File: config.mk
export PLATFORM = asap7
export DESIGN_NAME = seven_seg_scanner_flat
export DESIGN_NICKNAME = d
export VERILOG_FILES = /design/src/rtl/seven_seg_scanner_pkg.sv /design/src/rtl/seven_seg_scanner_if.sv /design/src/rtl/seven_seg_scanner_scan_timer.sv /design/src/rtl/seven_seg_scanner.sv /design/src/flat_wrapper.sv
export SDC_FILE = /design/constraint.sdc
export NUM_CORES = 1
export LEC_CHECK = 0
export BUFFER_PORTS_ARGS = -buffer_cell BUFx2_ASAP7_75t_R
export CORE_UTILIZATION = 30
export CORNER = WC
export DETAILED_ROUTE_END_ITERATION = 16
export GPL_ROUTABILITY_DRIVEN = 0
export HOLD_SLACK_MARGIN = 3.0
export PLACE_DENSITY_LB_ADDON = 0.08
export SLEW_MARGIN = 0
export SYNTH_ARGS = -nofsm -noshare
export SYNTH_HDL_FRONTEND = slang
export SYNTH_HIERARCHICAL = 1
export SYNTH_MINIMUM_KEEP_SIZE = 0
export SYNTH_SLANG_ARGS = --single-unit
File: constraint.sdc
# times in ps, capacitances in fF
create_clock -name i_Clk -period 1730 [get_ports i_Clk]
set_input_delay 173 -clock i_Clk [delete_from_list [all_inputs] [get_ports i_Clk]]
set_output_delay 173 -clock i_Clk [all_outputs]
set_load 5 [all_outputs]
File: src/rtl/seven_seg_scanner_pkg.sv
// Shared definitions for the multiplexed seven-segment scanner:
// scan states, nibble width and a counter-width helper.
package seven_seg_scanner_pkg;

  localparam int NIBBLE_W = 4;

  typedef enum logic {
    S_BLANK = 1'b0,
    S_SHOW  = 1'b1
  } state_t;

  // Bits needed to count 0..max(a,b)-1; never narrower than one bit.
  function automatic int cnt_width(input int a, input int b);
    int m;
    m = (a > b) ? a : b;
    return (m <= 2) ? 1 : $clog2(m);
  endfunction

endpackage

File: src/rtl/seven_seg_scanner_if.sv
// Host-side load bus of the scanner: value/DP/blank capture strobe plus
// the live leading-zero suppression enable.
interface seven_seg_scanner_if #(
  parameter int NUM_DIGITS = 4
);
  import seven_seg_scanner_pkg::*;

  logic                           i_Load;
  logic [NIBBLE_W*NUM_DIGITS-1:0] i_Value;
  logic [NUM_DIGITS-1:0]          i_DP;
  logic [NUM_DIGITS-1:0]          i_Blank;
  logic                           i_LZ_En;

  modport master (
    output i_Load, i_Value, i_DP, i_Blank, i_LZ_En
  );

  modport slave (
    input i_Load, i_Value, i_DP, i_Blank, i_LZ_En
  );

endinterface

File: src/rtl/seven_seg_scanner_scan_timer.sv
// Slot timer: counts the cycles of the current phase (blank or show) and
// flags the last cycle of that phase. The count restarts at every phase
// change, so it never runs past the longer of the two phase lengths.
module scan_timer
  import seven_seg_scanner_pkg::*;
#(
  parameter int CLKS_PER_DIGIT = 25000,
  parameter int BLANK_CLKS     = 250
) (
  input  logic i_Clk,
  input  logic i_Rst_L,
  input  logic i_Show,
  output logic o_Tc
);

  localparam int CNT_W = cnt_width(CLKS_PER_DIGIT, BLANK_CLKS);
  localparam logic [CNT_W-1:0] SHOW_LAST  = CNT_W'(CLKS_PER_DIGIT - 1);
  localparam logic [CNT_W-1:0] BLANK_LAST = CNT_W'(BLANK_CLKS - 1);

  logic [CNT_W-1:0] r_count;
  logic [CNT_W-1:0] w_last;

  assign w_last = i_Show ? SHOW_LAST : BLANK_LAST;
  assign o_Tc   = (r_count == w_last);

  // Count up within a phase, reload to zero on its last cycle.
  always_ff @(posedge i_Clk or negedge i_Rst_L) begin
    if (!i_Rst_L) begin
      r_count <= '0;
    end else if (o_Tc) begin
      r_count <= '0;
    end else begin
      r_count <= r_count + 1'b1;
    end
  end

endmodule

File: src/rtl/seven_seg_scanner.sv
// Multiplexed seven-segment scanner. Each digit slot is a blank gap with
// all anodes off followed by a show window with one anode on. The digit
// nibble is presented for the whole slot so a registered decoder has
// settled before its anode lights. New display data is double-buffered
// and only committed at frame boundaries.
module seven_seg_scanner
  import seven_seg_scanner_pkg::*;
#(
  parameter int NUM_DIGITS     = 4,
  parameter int CLKS_PER_DIGIT = 25000,
  parameter int BLANK_CLKS     = 250
) (
  input  logic                  i_Clk,
  input  logic                  i_Rst_L,
  seven_seg_scanner_if.slave    i_Host,
  output logic [NIBBLE_W-1:0]   o_Binary_Num,
  output logic                  o_Seg_EN,
  output logic                  o_DP,
  output logic [NUM_DIGITS-1:0] o_Anode_L,
  output logic                  o_Frame_Done
);

  localparam int VAL_W = NIBBLE_W * NUM_DIGITS;
  localparam int IDX_W = $clog2(NUM_DIGITS);
  localparam logic [IDX_W-1:0] LAST_IDX = IDX_W'(NUM_DIGITS - 1);

  // Scan state
  state_t                r_state;
  logic [IDX_W-1:0]      r_index;

  // Active (displayed) and pending (next frame) copies of the host data
  logic [VAL_W-1:0]      r_act_value;
  logic [NUM_DIGITS-1:0] r_act_dp;
  logic [NUM_DIGITS-1:0] r_act_blank;
  logic [VAL_W-1:0]      r_pend_value;
  logic [NUM_DIGITS-1:0] r_pend_dp;
  logic [NUM_DIGITS-1:0] r_pend_blank;
  logic                  r_pend_flag;

  // Registered outputs
  logic [NUM_DIGITS-1:0] r_anode_l;
  logic [NIBBLE_W-1:0]   r_bin;
  logic                  r_seg_en;
  logic                  r_dp;
  logic                  r_frame_done;

  // Next-state view, used so the registered outputs line up with the state
  state_t                w_state_next;
  logic [IDX_W-1:0]      w_index_next;
  logic [VAL_W-1:0]      w_act_value_next;
  logic [NUM_DIGITS-1:0] w_act_dp_next;
  logic [NUM_DIGITS-1:0] w_act_blank_next;
  logic                  w_tc;
  logic                  w_boundary;
  logic [NUM_DIGITS-1:0] w_nib_zero;
  logic                  w_upper_zero;
  logic                  w_suppress;
  logic                  w_show_next;
  logic [NUM_DIGITS-1:0] w_sel_l;
  logic [NIBBLE_W-1:0]   w_bin_next;

  scan_timer #(
    .CLKS_PER_DIGIT(CLKS_PER_DIGIT),
    .BLANK_CLKS    (BLANK_CLKS)
  ) u_timer (
    .i_Clk  (i_Clk),
    .i_Rst_L(i_Rst_L),
    .i_Show (r_state == S_SHOW),
    .o_Tc   (w_tc)
  );

  assign w_boundary = (r_state == S_SHOW) && w_tc && (r_index == LAST_IDX);

  // Next phase, digit index and active data (committed only at a boundary).
  always_comb begin
    w_state_next     = r_state;
    w_index_next     = r_index;
    w_act_value_next = r_act_value;
    w_act_dp_next    = r_act_dp;
    w_act_blank_next = r_act_blank;
    if (w_tc) begin
      if (r_state == S_BLANK) begin
        w_state_next = S_SHOW;
      end else begin
        w_state_next = S_BLANK;
        w_index_next = (r_index == LAST_IDX) ? '0 : r_index + 1'b1;
      end
    end
    if (w_boundary && r_pend_flag) begin
      w_act_value_next = r_pend_value;
      w_act_dp_next    = r_pend_dp;
      w_act_blank_next = r_pend_blank;
    end
  end

  generate
    for (genvar gi = 0; gi < NUM_DIGITS; gi++) begin : g_nib_zero
      assign w_nib_zero[gi] = (w_act_value_next[gi*NIBBLE_W +: NIBBLE_W] == '0);
    end
  endgenerate

  // A digit is a leading zero when it and every higher digit are zero.
  always_comb begin
    w_upper_zero = 1'b1;
    for (int k = 0; k < NUM_DIGITS; k++) begin
      if (k >= int'(w_index_next) && !w_nib_zero[k]) begin
        w_upper_zero = 1'b0;
      end
    end
  end

  assign w_suppress  = w_act_blank_next[w_index_next] ||
                       (i_Host.i_LZ_En && (w_index_next != '0) && w_upper_zero);
  assign w_show_next = (w_state_next == S_SHOW);
  assign w_bin_next  = w_act_value_next[int'(w_index_next)*NIBBLE_W +: NIBBLE_W];

  generate
    for (genvar gi = 0; gi < NUM_DIGITS; gi++) begin : g_anode
      assign w_sel_l[gi] = ~(w_show_next && (w_index_next == IDX_W'(gi)) && !w_suppress);
    end
  endgenerate

  // Scan FSM with registered display outputs.
  always_ff @(posedge i_Clk or negedge i_Rst_L) begin
    if (!i_Rst_L) begin
      r_state      <= S_BLANK;
      r_index      <= '0;
      r_act_value  <= '0;
      r_act_dp     <= '0;
      r_act_blank  <= '0;
      r_anode_l    <= '1;
      r_bin        <= '0;
      r_seg_en     <= 1'b0;
      r_dp         <= 1'b0;
      r_frame_done <= 1'b0;
    end else begin
      r_state      <= w_state_next;
      r_index      <= w_index_next;
      r_act_value  <= w_act_value_next;
      r_act_dp     <= w_act_dp_next;
      r_act_blank  <= w_act_blank_next;
      r_anode_l    <= w_sel_l;
      r_bin        <= w_bin_next;
      r_seg_en     <= w_show_next;
      // DP trails the nibble by one cycle to match the decoder latency.
      r_dp         <= r_act_dp[r_index];
      r_frame_done <= w_boundary;
    end
  end

  // Pending buffer: latest load wins; a load on the boundary cycle stays pending.
  always_ff @(posedge i_Clk or negedge i_Rst_L) begin
    if (!i_Rst_L) begin
      r_pend_value <= '0;
      r_pend_dp    <= '0;
      r_pend_blank <= '0;
      r_pend_flag  <= 1'b0;
    end else if (i_Host.i_Load) begin
      r_pend_value <= i_Host.i_Value;
      r_pend_dp    <= i_Host.i_DP;
      r_pend_blank <= i_Host.i_Blank;
      r_pend_flag  <= 1'b1;
    end else if (w_boundary) begin
      r_pend_flag  <= 1'b0;
    end
  end

  assign o_Anode_L    = r_anode_l;
  assign o_Binary_Num = r_bin;
  assign o_Seg_EN     = r_seg_en;
  assign o_DP         = r_dp;
  assign o_Frame_Done = r_frame_done;

endmodule

File: src/flat_wrapper.sv
// flat-port wrapper written by rule: the top's interface ports become plain ports
module seven_seg_scanner_flat import seven_seg_scanner_pkg::*;
#(
  parameter int NUM_DIGITS     = 4,
  parameter int CLKS_PER_DIGIT = 25000,
  parameter int BLANK_CLKS     = 250
)
  (i_Clk, i_Rst_L, o_Binary_Num, o_Seg_EN, o_DP, o_Anode_L, o_Frame_Done, i_Host_i_Load, i_Host_i_Value, i_Host_i_DP, i_Host_i_Blank, i_Host_i_LZ_En);
  seven_seg_scanner_if #(.NUM_DIGITS(NUM_DIGITS)) i_Host_i ();
  input  logic i_Clk;
  input  logic i_Rst_L;
  output logic [NIBBLE_W-1:0] o_Binary_Num;
  output logic o_Seg_EN;
  output logic o_DP;
  output logic [NUM_DIGITS-1:0] o_Anode_L;
  output logic o_Frame_Done;
  input wire logic [$bits(i_Host_i.i_Load)-1:0] i_Host_i_Load;
  input wire logic [$bits(i_Host_i.i_Value)-1:0] i_Host_i_Value;
  input wire logic [$bits(i_Host_i.i_DP)-1:0] i_Host_i_DP;
  input wire logic [$bits(i_Host_i.i_Blank)-1:0] i_Host_i_Blank;
  input wire logic [$bits(i_Host_i.i_LZ_En)-1:0] i_Host_i_LZ_En;
  assign i_Host_i.i_Load = i_Host_i_Load;
  assign i_Host_i.i_Value = i_Host_i_Value;
  assign i_Host_i.i_DP = i_Host_i_DP;
  assign i_Host_i.i_Blank = i_Host_i_Blank;
  assign i_Host_i.i_LZ_En = i_Host_i_LZ_En;
  seven_seg_scanner #(.NUM_DIGITS(NUM_DIGITS), .CLKS_PER_DIGIT(CLKS_PER_DIGIT), .BLANK_CLKS(BLANK_CLKS)) u_core (.i_Clk(i_Clk), .i_Rst_L(i_Rst_L), .i_Host(i_Host_i), .o_Binary_Num(o_Binary_Num), .o_Seg_EN(o_Seg_EN), .o_DP(o_DP), .o_Anode_L(o_Anode_L), .o_Frame_Done(o_Frame_Done));
endmodule
==> results.py, run 1 <==
metrics = {
    "run_status": {
        "outcome": "finished clean",
    },
    "synthesis": {
        "yosysUniqueCellTypes": 39,
        "synthesis.area_um2": 55.8,
        "synth_warnings": 34,
        "syn_area_per_cell_um2": 0.159,
        "ys_seq_area_frac": 0.523,
        "async_reset_ff_frac": 1.00,
        "netlist_instances": 351,
        "synth_top_area_share": 0.523,
        "synthFlopType": "DFFASRHQNx1",
        "ys_ff_latch": 77,
        "synth_top_cells_by_area": "DFFASRHQNx1 (52%), AO21x1 (3.8%), NAND2x1 (3.6%)",
        "yosysTopAreaCell": "DFFASRHQNx1",
    },
    "timing": {
        "worst_pin_slew_ps": 231,
        "setup_viol": 0,
        "maxSlewViolCount": 0,
        "post-route-min-period_ps": 837,
        "setup_tns_ps": 0,
        "final.setup_skew_ps": 6.10,
        "hold_viol_final": 0,
        "timing.final.crit_share": 0.484,
        "slew_headroom": 0.278,
        "rsz0062_at_grt": "false",
        "max_freq_ghz": 1.20,
    },
    "worst_setup_path": {
        "arrival_ps": 898,
        "cp-start-kind": "flop",
        "critPathKind": "reg2reg",
        "critPathCaptureType": "flop",
        "critPathRequiredTime_ps": 1792,
        "cp_max_fo": 25,
    },
    "route": {
        "route.detailed.drc": 0,
        "vias": 3515,
        "vias_per_cell": 6.29,
        "wl_per_cell_um": 1.92,
        "drt_iter0_markers": 133,
        "drt_wl_total_um": 1070,
        "first_pass_iters": 2,
        "drtAntennaViolNets": 0,
    },
    "floorplanning": {
        "die_x_um": 15.6,
        "initial_core_util": 0.304,
        "pin_count": 39,
        "die_h_um": 15.6,
        "dieArea_um2": 245,
        "coreArea_um2": 184,
        "row_count": 50,
    },
    "cells_and_area": {
        "finalInstanceArea_um2": 64.3,
        "area_growth_pct": 15.2,
        "antenna_cells": 0,
        "drive_above_1_share": 0.292,
        "final_nets": 485,
    },
    "power": {
        "switching_share": 0.291,
        "intPower_uw": 41.7,
        "pwr-share-comb": 0.090,
        "pwr-share-clk": 0.416,
        "powerDensity_nw_per_um2": 929,
        "seqPwrFrac": 0.494,
        "p_leak_nw": 670,
        "vdd_drop_max_v": 0.000293,
        "total_power_uw": 59.7,
        "p_sw_uw": 17.4,
    },
    "place": {
        "dp_hpwl_um": 764,
        "portBuffers": 38,
        "dpl-instance-area_um2": 62.9,
    },
    "cts": {
        "cts.sinks": 77,
        "clkTransAtPathRegs_ps": 35,
        "cts_buffer_depth": 2,
        "htreeDepth": 3,
        "root_buffer": "BUFx4",
        "cts_setup_buffers": 0,
        "cts_tree": "built",
        "insertion_delay_ps": 93,
        "ctsHoldBuffers": 0,
        "post_cts_resized": 0,
        "cts_made_buffers": 9,
    },
    "min_path": {
        "min_path_type": "reg2reg",
    },
    "grt": {
        "grt_max_degree": 49,
        "global_route.overflow_total": 0,
        "grt_usage": 0.0562,
        "grt_pass1_vias": 3352,
        "grt_pass1_wl_um": 1720,
    },
    "run": {
        "maxCapViolations": 0,
    },
}
## path summary, 6_finish.rpt
kind	startpoint	cells past startpoint	to	slack, ps
worst min register to register	u_core/r_act_value[4]$_DFF_PN0_	1	u_core/r_act_value[4]$_DFF_PN0_	84
max in group asynchronous	i_Rst_L	2	u_core/r_act_value[6]$_DFF_PN0_	1442
worst max-delay path	u_core/o_Seg_EN$_DFF_PN0_	11	u_core/o_Binary_Num[3]$_DFF_PN0_	893
min in group asynchronous	i_Rst_L	1	u_core/u_timer/r_count[1]$_DFF_PN0_	95
worst min-delay path	u_core/r_act_value[4]$_DFF_PN0_	1	u_core/r_act_value[4]$_DFF_PN0_	84
worst max register to register	u_core/o_Seg_EN$_DFF_PN0_	11	u_core/o_Binary_Num[3]$_DFF_PN0_	893
## cell usage after synthesis (all sizes together), types with 7 or more instances
cell type,instances
AO21,24
AND3,8
AND2,25
AND5,8
AOI21,17
NOR2,21
OR2,7
OAI21,7
NAND2,25
INV,32
DFFASRHQN,77
OA21,17
OR4,13
OR3,18
OA211,9
BUF,21
## power by group through the flow
stage | Sequential (mW) | Combinational (mW) | Clock (mW)
after floorplan | 0.0301 | 0.00362 | 0
after global placement | 0.0304 | 0.00539 | 0
after detailed placement | 0.0304 | 0.00541 | 0
after CTS | 0.0296 | 0.00542 | 0.0257
after global routing | 0.0296 | 0.00581 | 0.0270
final | 0.0295 | 0.00536 | 0.0248
## routing by layer
metal  track usage  wire length [µm]
M5          0.0184                34
M3           0.109               528
M4          0.0206                59
M7               0                 0
M2           0.127               452
M6               0                 0
## placed cells by master, fill, tap and decap left out, types with 3 or more instances in the layout
master | synthesis | layout
DFFASRHQNx1 | 77 | 77
TIEHIx1 | 2 | 77
BUFx2 | 11 | 40
INVx1 | 30 | 30
AO21x1 | 24 | 24
NAND2x1 | 23 | 23
AND2x2 | 20 | 20
OR3x1 | 18 | 18
AOI21x1 | 17 | 17
OA21x2 | 17 | 17
NOR2x1 | 17 | 17
OR4x1 | 10 | 10
BUFx4 | 0 | 9
OA211x2 | 9 | 9
AND5x1 | 8 | 8
AND3x1 | 7 | 7
OR2x2 | 7 | 7
OAI21x1 | 7 | 7
AND2x4 | 5 | 5
NOR2x2 | 4 | 4
OR4x2 | 3 | 3
AND4x1 | 3 | 3
XOR2x2 | 3 | 3
## cells by family (layout without fill, tap and decap cells)
logic type	Yosys count	in the layout	share of synthesized area
simple gates	134	134	0.239
compound gates	80	80	0.157
flops	77	77	0.523
buf+inv	53	86	0.0653
xor+xnor	5	5	0.0144
other cells	2	77	0.00157
## state kept, by name, indices dropped and copies added (netlist names)
signal                  flops
u_core/r_pend_flag          1
u_core/r_act_value         16
u_core/r_pend_value        16
u_core/o_Frame_Done         1
u_core/r_act_dp             4
u_core/r_act_blank          4
u_core/u_timer/r_count     15
u_core/o_DP                 1
u_core/r_pend_blank         4
u_core/r_index              2
u_core/o_Binary_Num         4
u_core/r_pend_dp            4
u_core/o_Anode_L            4
u_core/o_Seg_EN             1
## metrics by stage
step / hold slack [ps] / utilization / std cells / setup slack, ps
2_1_floorplan: 79.1 / - / 426 / 990
3_3_place_gp: 83.3 / 0.342 / 546 / 915
3_5_place_dp: 84.2 / 0.342 / 546 / 900
4_1_cts: 84.0 / 0.350 / 559 / 894
5_1_grt: 88.0 / 0.350 / 559 / 867
6_report: 84.3 / 0.350 / 559 / 893
## area by class of cell
cell class              instances  area (µm²)
repair buffers                 41        3.02
clock inverters                 1      0.0875
inverters                      32        1.44
well taps                     100        2.92
clock buffers                  12        1.37
tie cells                      77        3.37
fillers                       897         119
flip-flops and latches         77        29.2
multi-input cells             219        22.9
## critical path, cell delays in order, from the launching register on
cell	delay, ps
DFFASRHQNx1	137
INVx3	52
INVx1	27
OR5x2	74
AO221x1	76
INVx1	61
INVx1	49
OR4x2	150
AND2x4	60
AO21x1	37
OA211x2	55
NOR2x2	17
(Power assumes the default switching activity.)
==> run 2, diff against run 1 <==
ABC_AREA = 1   (was unset)
clock period = 810 ps   (was 1730 ps; I/O delays follow)
==> run 2 against run 1 <==
  * Core utilization grew 0.60 points
  * Global-route usage shrank 0.065 points
  * Largest cell class unchanged
  * Non-clock buffer count grew 24
  * Largest power group unchanged
  * Synthesized cell count grew 21%
  * Worst hold slack lost 75 ps
  * Sequential power grew 110%
  * Routed wire length grew 6.1%
  * Sequential share of layout area shrank 5.5 points
==> results.py, run 2 <==
metrics = {
    "synthesis": {
        "ys_ff_latch": 77,
        "synthesis.area_um2": 62.4,
        "synth_simple_gate_area_frac": 0.252,
        "synth.most_common_cell": "DFFASRHQNx1",
        "synth_comb_area_leader": "simple AND/OR/NAND/NOR gates",
        "synth_warnings": 34,
        "ys_seq_area_frac": 0.468,
        "yosysUniqueCellTypes": 34,
        "synth_top_cells_by_area": "DFFASRHQNx1 (47%), NOR2x1 (8.6%), NAND2x1 (7.9%)",
        "synthXorXnorAreaFrac": 0.0491,
        "synthFlopType": "DFFASRHQNx1",
        "synthTopCellsByCount": "DFFASRHQNx1 (77), NOR2x1 (61), NAND2x1 (56)",
        "syn_area_per_cell_um2": 0.147,
        "synth_compound_area_frac": 0.156,
        "yosysTopAreaCell": "DFFASRHQNx1",
        "netlist_instances": 423,
        "async_reset_ff_frac": 1.00,
        "synthAdderAreaFrac": 0,
        "synth_top_area_share": 0.468,
    },
    "worst_setup_path": {
        "critPathRequiredTime_ps": 897,
        "path_delay_family": "simple AND/OR/NAND/NOR gates",
        "cpMostUsedCell": "NOR2x1",
        "critPathCaptureType": "flop",
        "cp-start-kind": "flop",
        "path_cells": "INVx3 > INVx3 > NAND2x1 > NOR2x1 > AOI22x1 > NOR2x2 > INVx1 > NOR2x1 > NAND2x2 > BUFx2 > OAI21x1 > NAND2x1 > NOR2x1 > NAND3x1 > NOR2x1 > AOI21x1 > NAND2x1",
        "critPathKind": "reg2reg",
        "arrival_ps": 804,
        "max_stage_delay_ps": 120,
        "crit_slowest_cell": "DFFASRHQNx1",
        "cp_max_fo": 9,
        "crit_buf_inv": 4,
    },
    "grt": {
        "busiest_layer": "M2",
        "grt_util_m4": 0.0137,
        "global_route.overflow_total": 0,
        "grtUsagem2": 0.126,
        "use_m3": 0.113,
        "grt_usage": 0.0556,
        "grt_pass1_wl_um": 1870,
        "grt_pass1_vias": 3640,
        "grt_max_degree": 41,
    },
    "cts": {
        "root_buffer": "BUFx4",
        "insertion_delay_ps": 95,
        "cts_setup_buffers": 0,
        "clkTransAtPathRegs_ps": 40,
        "cts_made_buffers": 9,
        "cts_buffer_depth": 2,
        "htreeDepth": 3,
        "cts_tree": "built",
        "cts.sinks": 77,
    },
    "place": {
        "dpl-instance-area_um2": 70.1,
        "dp_slack_ps": 90.9,
        "portBuffers": 38,
        "dp_hpwl_um": 848,
    },
    "cells_and_area": {
        "mostFrequentLayoutCells": "DFFASRHQNx1 (77), TIEHIx1 (77), BUFx2 (64)",
        "drive_above_1_share": 0.238,
        "final_nets": 585,
        "area_growth_pct": 17.4,
        "fillers": 1063,
        "regArea_um2": 29.2,
        "antenna_cells": 0,
        "top_regs": "u_core/r_act_value (16), u_core/r_pend_value (16), u_core/u_timer/r_count (15)",
        "multiInputGateArea_um2": 28.5,
        "finalInstanceArea_um2": 73.2,
    },
    "route": {
        "vias_per_cell": 5.67,
        "wl_m4_um": 43,
        "wl_per_cell_um": 1.71,
        "drt_iter0_markers": 109,
        "drt-m2-wl_um": 490,
        "drtAntennaViolNets": 0,
        "first_pass_iters": 3,
        "vias": 3789,
        "route.detailed.drc": 0,
        "drt_wl_total_um": 1140,
        "route.m3.wl_um": 573,
    },
    "timing": {
        "maxSlewViolCount": 0,
        "timing.final.crit_share": 0.885,
        "hold_viol_final": 0,
        "setup_tns_ps": 0,
        "fin_ws_ps": 93.0,
        "rsz0062_at_grt": "false",
        "max_freq_ghz": 1.39,
        "slew_headroom": 0.359,
        "post-route-min-period_ps": 717,
        "final.setup_skew_ps": 7.39,
        "setup_viol": 0,
        "worst_pin_slew_ps": 205,
    },
    "floorplanning": {
        "die_h_um": 16.4,
        "dieArea_um2": 270,
        "row_count": 53,
        "pin_count": 39,
        "initial_core_util": 0.303,
        "die_x_um": 16.4,
        "coreArea_um2": 206,
    },
    "run_status": {
        "outcome": "finished clean",
    },
    "power": {
        "intPower_uw": 84.6,
        "switching_share": 0.334,
        "pwr-share-clk": 0.419,
        "seqPwrFrac": 0.485,
        "powerDensity_nw_per_um2": 1750,
        "p_sw_uw": 42.8,
        "p_leak_nw": 751,
        "vdd_drop_max_v": 0.000520,
        "pwr-share-comb": 0.096,
    },
    "run": {
        "maxCapViolations": 0,
    },
    "min_path": {
        "min_path_type": "in2reg",
    },
}
## run 2: cell families (layout without fill, tap and decap cells)
group / after synthesis / count (layout)
xor+xnor: 19 / 19
buf+inv: 70 / 134
compound gates: 95 / 95
other cells: 2 / 77
simple gates: 160 / 160
flops: 77 / 77
## run 2: area by class of cell
cell class / count / area share
Clock buffer: 10 / 0.0135
Sequential cell: 77 / 0.399
Tap cell: 106 / 0.0422
Multi-Input combinational cell: 274 / 0.389
Clock inverter: 6 / 0.0106
Tie cell: 77 / 0.0460
Inverter: 53 / 0.0343
Timing Repair Buffer: 65 / 0.0651
## run 2: timing repair
| action | in CTS | in global routing |
|---|---|---|
| endpoints found under the setup margin | 0 | 0 |
| hold buffers | 0 | 18 |
| endpoints found under the hold margin | 0 | 18 |
| resized for setup | 0 | 0 |
## run 2: worst paths after layout
| path | slack (ps) | depth (start not counted) | from | endpoint |
|---|---|---|---|---|
| max in group asynchronous | 609 | 2 | i_Rst_L | u_core/r_act_value[0]$_DFF_PN0_ |
| worst min register to register | 84 | 1 | u_core/r_pend_dp[1]$_DFFE_PN0P_ | u_core/r_act_dp[1]$_DFFE_PN0P_ |
| worst min-delay path | 10 | 2 | i_Host_i_Value[9] | u_core/r_pend_value[9]$_DFFE_PN0P_ |
| worst max-delay path | 93 | 17 | u_core/o_Seg_EN$_DFF_PN0_ | u_core/o_Anode_L[2]$_DFF_PN1_ |
| min in group asynchronous | 12 | 1 | i_Rst_L | u_core/u_timer/r_count[9]$_DFF_PN0_ |
| worst max register to register | 93 | 17 | u_core/o_Seg_EN$_DFF_PN0_ | u_core/o_Anode_L[2]$_DFF_PN1_ |
## run 2: metal layers
layer | up-vias | share of wire
M1 | 1511 | -
M2 | 2144 | 0.43
M3 | 106 | 0.50
M4 | 28 | 0.038
M5 | 0 | 0.027
M6 | 0 | 0
M7 | - | 0
## run 2: power groups by stage
| stage | Combinational [mW] | Sequential [mW] | Clock [mW] |
|---|---|---|---|
| after floorplan | 0.00725 | 0.0636 | 0 |
| after global placement | 0.0111 | 0.0641 | 0 |
| after detailed placement | 0.0112 | 0.0640 | 0 |
| after CTS | 0.0112 | 0.0622 | 0.0556 |
| after global routing | 0.0133 | 0.0624 | 0.0585 |
| final | 0.0123 | 0.0622 | 0.0538 |
## run 2: through the flow
stage / power [mW] / instances / hold WS, ps / utilization
floorplan: 0.0708 / 498 / 38.2 / -
global placement: 0.0752 / 634 / 84.4 / 0.341
detailed placement: 0.0752 / 634 / 84.5 / 0.341
CTS: 0.129 / 650 / 3.23 / 0.350
global route: 0.134 / 668 / 3.15 / 0.356
finish: 0.128 / 668 / 9.67 / 0.356
==> run 3, diff against run 2 <==
ABC_AREA = unset   (was 1)
==> run 3 against run 2 <==
  * First-iteration DRC count shrank 44%
  * Critical path type unchanged
  * Global-route usage hardly changed
  * Highest routed layer unchanged
  * Combinational power shrank 9.8%
==> results.py, run 3 (synthesis results as in run 1) <==
metrics = {
    "timing": {
        "final.setup_skew_ps": 6.40,
        "max_freq_ghz": 1.34,
        "hold_viol_final": 0,
        "slew_headroom": 0.270,
        "setup_tns_ps": 0,
        "timing.final.crit_share": 0.922,
        "setup_viol": 0,
        "rsz0062_at_grt": "false",
        "fin_ws_ps": 63.4,
        "post-route-min-period_ps": 747,
        "maxSlewViolCount": 0,
        "fin_hold_ws_ps": 10.9,
        "worst_pin_slew_ps": 234,
    },
    "route": {
        "wl_m4_um": 50,
        "drt_iter0_markers": 61,
        "highest_layer": "M5",
        "first_pass_iters": 3,
        "wl_per_cell_um": 1.89,
        "drt-m2-wl_um": 447,
        "drt_wl_total_um": 1070,
        "vias_per_cell": 6.16,
        "route.detailed.drc": 0,
        "vias": 3491,
        "route.m3.wl_um": 537,
        "drtAntennaViolNets": 0,
    },
    "cts": {
        "post_cts_resized": 0,
        "insertion_delay_ps": 94,
        "htreeDepth": 3,
        "root_buffer": "BUFx4",
        "cts.sinks": 77,
        "cts_tree": "built",
        "cts_made_buffers": 9,
        "cts_buffer_depth": 2,
        "cts_setup_buffers": 0,
        "clkTransAtPathRegs_ps": 37,
    },
    "floorplanning": {
        "row_count": 50,
        "pin_count": 39,
        "die_x_um": 15.6,
        "die_h_um": 15.6,
        "initial_core_util": 0.304,
        "coreArea_um2": 184,
        "dieArea_um2": 245,
    },
    "cells_and_area": {
        "final_nets": 490,
        "top_regs": "u_core/r_act_value (16), u_core/r_pend_value (16), u_core/u_timer/r_count (15)",
        "finalInstanceArea_um2": 65.1,
        "antenna_cells": 0,
        "mostFrequentLayoutCells": "DFFASRHQNx1 (77), TIEHIx1 (77), BUFx2 (46)",
        "area_growth_pct": 16.6,
        "stdcell_count": 567,
        "drive_above_1_share": 0.304,
        "final_util": 0.354,
    },
    "worst_setup_path": {
        "critPathCaptureType": "flop",
        "crit_buf_inv": 4,
        "critPathKind": "reg2reg",
        "crit_slowest_cell": "OR4x2",
        "path_cells": "INVx3 > INVx1 > OR5x2 > AO221x1 > INVx1 > INVx1 > OR4x2 > AND2x2 > AO21x1 > OA211x2 > NOR2x1",
        "cp-start-kind": "flop",
        "max_stage_delay_ps": 151,
        "cpMostUsedCell": "INVx1",
        "arrival_ps": 809,
        "cp_max_fo": 25,
        "critPathRequiredTime_ps": 873,
        "path_delay_family": "simple AND/OR/NAND/NOR gates",
    },
    "place": {
        "dp_slack_ps": 65.7,
        "dp_hpwl_um": 771,
        "dp_cells": 549,
        "dpl-instance-area_um2": 63.1,
        "portBuffers": 38,
    },
    "grt": {
        "grt_pass1_wl_um": 1720,
        "grt_max_degree": 49,
        "global_route.overflow_total": 0,
        "grt_pass1_vias": 3327,
        "grt_usage": 0.0560,
    },
    "run_status": {
        "outcome": "finished clean",
    },
    "power": {
        "total_power_uw": 135,
        "vdd_drop_max_v": 0.000723,
        "p_leak_nw": 684,
        "powerDensity_nw_per_um2": 2080,
    },
    "run": {
        "maxCapViolations": 0,
    },
    "min_path": {
        "min_path_type": "in2reg",
    },
}
==> run 3: what timing repair did <==
item / in CTS / in global routing
hold buffers: 0 / 2
endpoints found under the hold margin: 0 / 2
setup endpoints to repair: 0 / 0
==> run 3: worst paths after layout <==
kind	start	endpoint	slack, ps	cells after the start
max in group asynchronous	i_Rst_L	u_core/r_act_value[9]$_DFF_PN0_	575	2
setup reg to reg	u_core/o_Seg_EN$_DFF_PN0_	u_core/o_Binary_Num[0]$_DFF_PN0_	63	11
setup / recovery	u_core/o_Seg_EN$_DFF_PN0_	u_core/o_Binary_Num[0]$_DFF_PN0_	63	11
min in group asynchronous	i_Rst_L	u_core/u_timer/r_count[9]$_DFF_PN0_	25	1
hold / removal	i_Host_i_Value[14]	u_core/r_pend_value[14]$_DFFE_PN0P_	11	2
hold reg to reg	u_core/r_act_dp[2]$_DFFE_PN0P_	u_core/r_act_dp[2]$_DFFE_PN0P_	83	1
==> run 3: report_power, final <==
| part | total, mW | internal (mW) | switching [mW] |
|---|---|---|---|
| registers | 0.0629 | 0.0605 | 0.00216 |
| logic | 0.0111 | 0.00423 | 0.00640 |
| clock network | 0.0614 | 0.0312 | 0.0302 |
| total | 0.135 | 0.0959 | 0.0387 |
==> run 3: worst register-to-register path: cells and delay by family, from the launching register on <==
family,cells,stage delay [ps]
and+or+nand+nor,4,310
buffers and inverters,4,158
DFF,1,108
AOI/OAI and AO/OA,3,141
==> run 3: per-layer routing <==
| layer | up-vias | track usage |
|---|---|---|
| M7 | - | 0 |
| M6 | 0 | 0 |
| M5 | 0 | 0.0203 |
| M4 | 30 | 0.0187 |
| M3 | 104 | 0.110 |
| M2 | 2021 | 0.125 |
| M1 | 1336 | - |
==> run 3: area by class of cell <==
class                   count  area (µm²)
flip-flops and latches     77        29.2
tie cells                  77        3.37
well taps                 100        2.92
fillers                   935         119
clock buffers              14        1.72
clock inverters             2       0.160
repair buffers             46        3.37
multi-input cells         219        22.9
inverters                  32        1.44
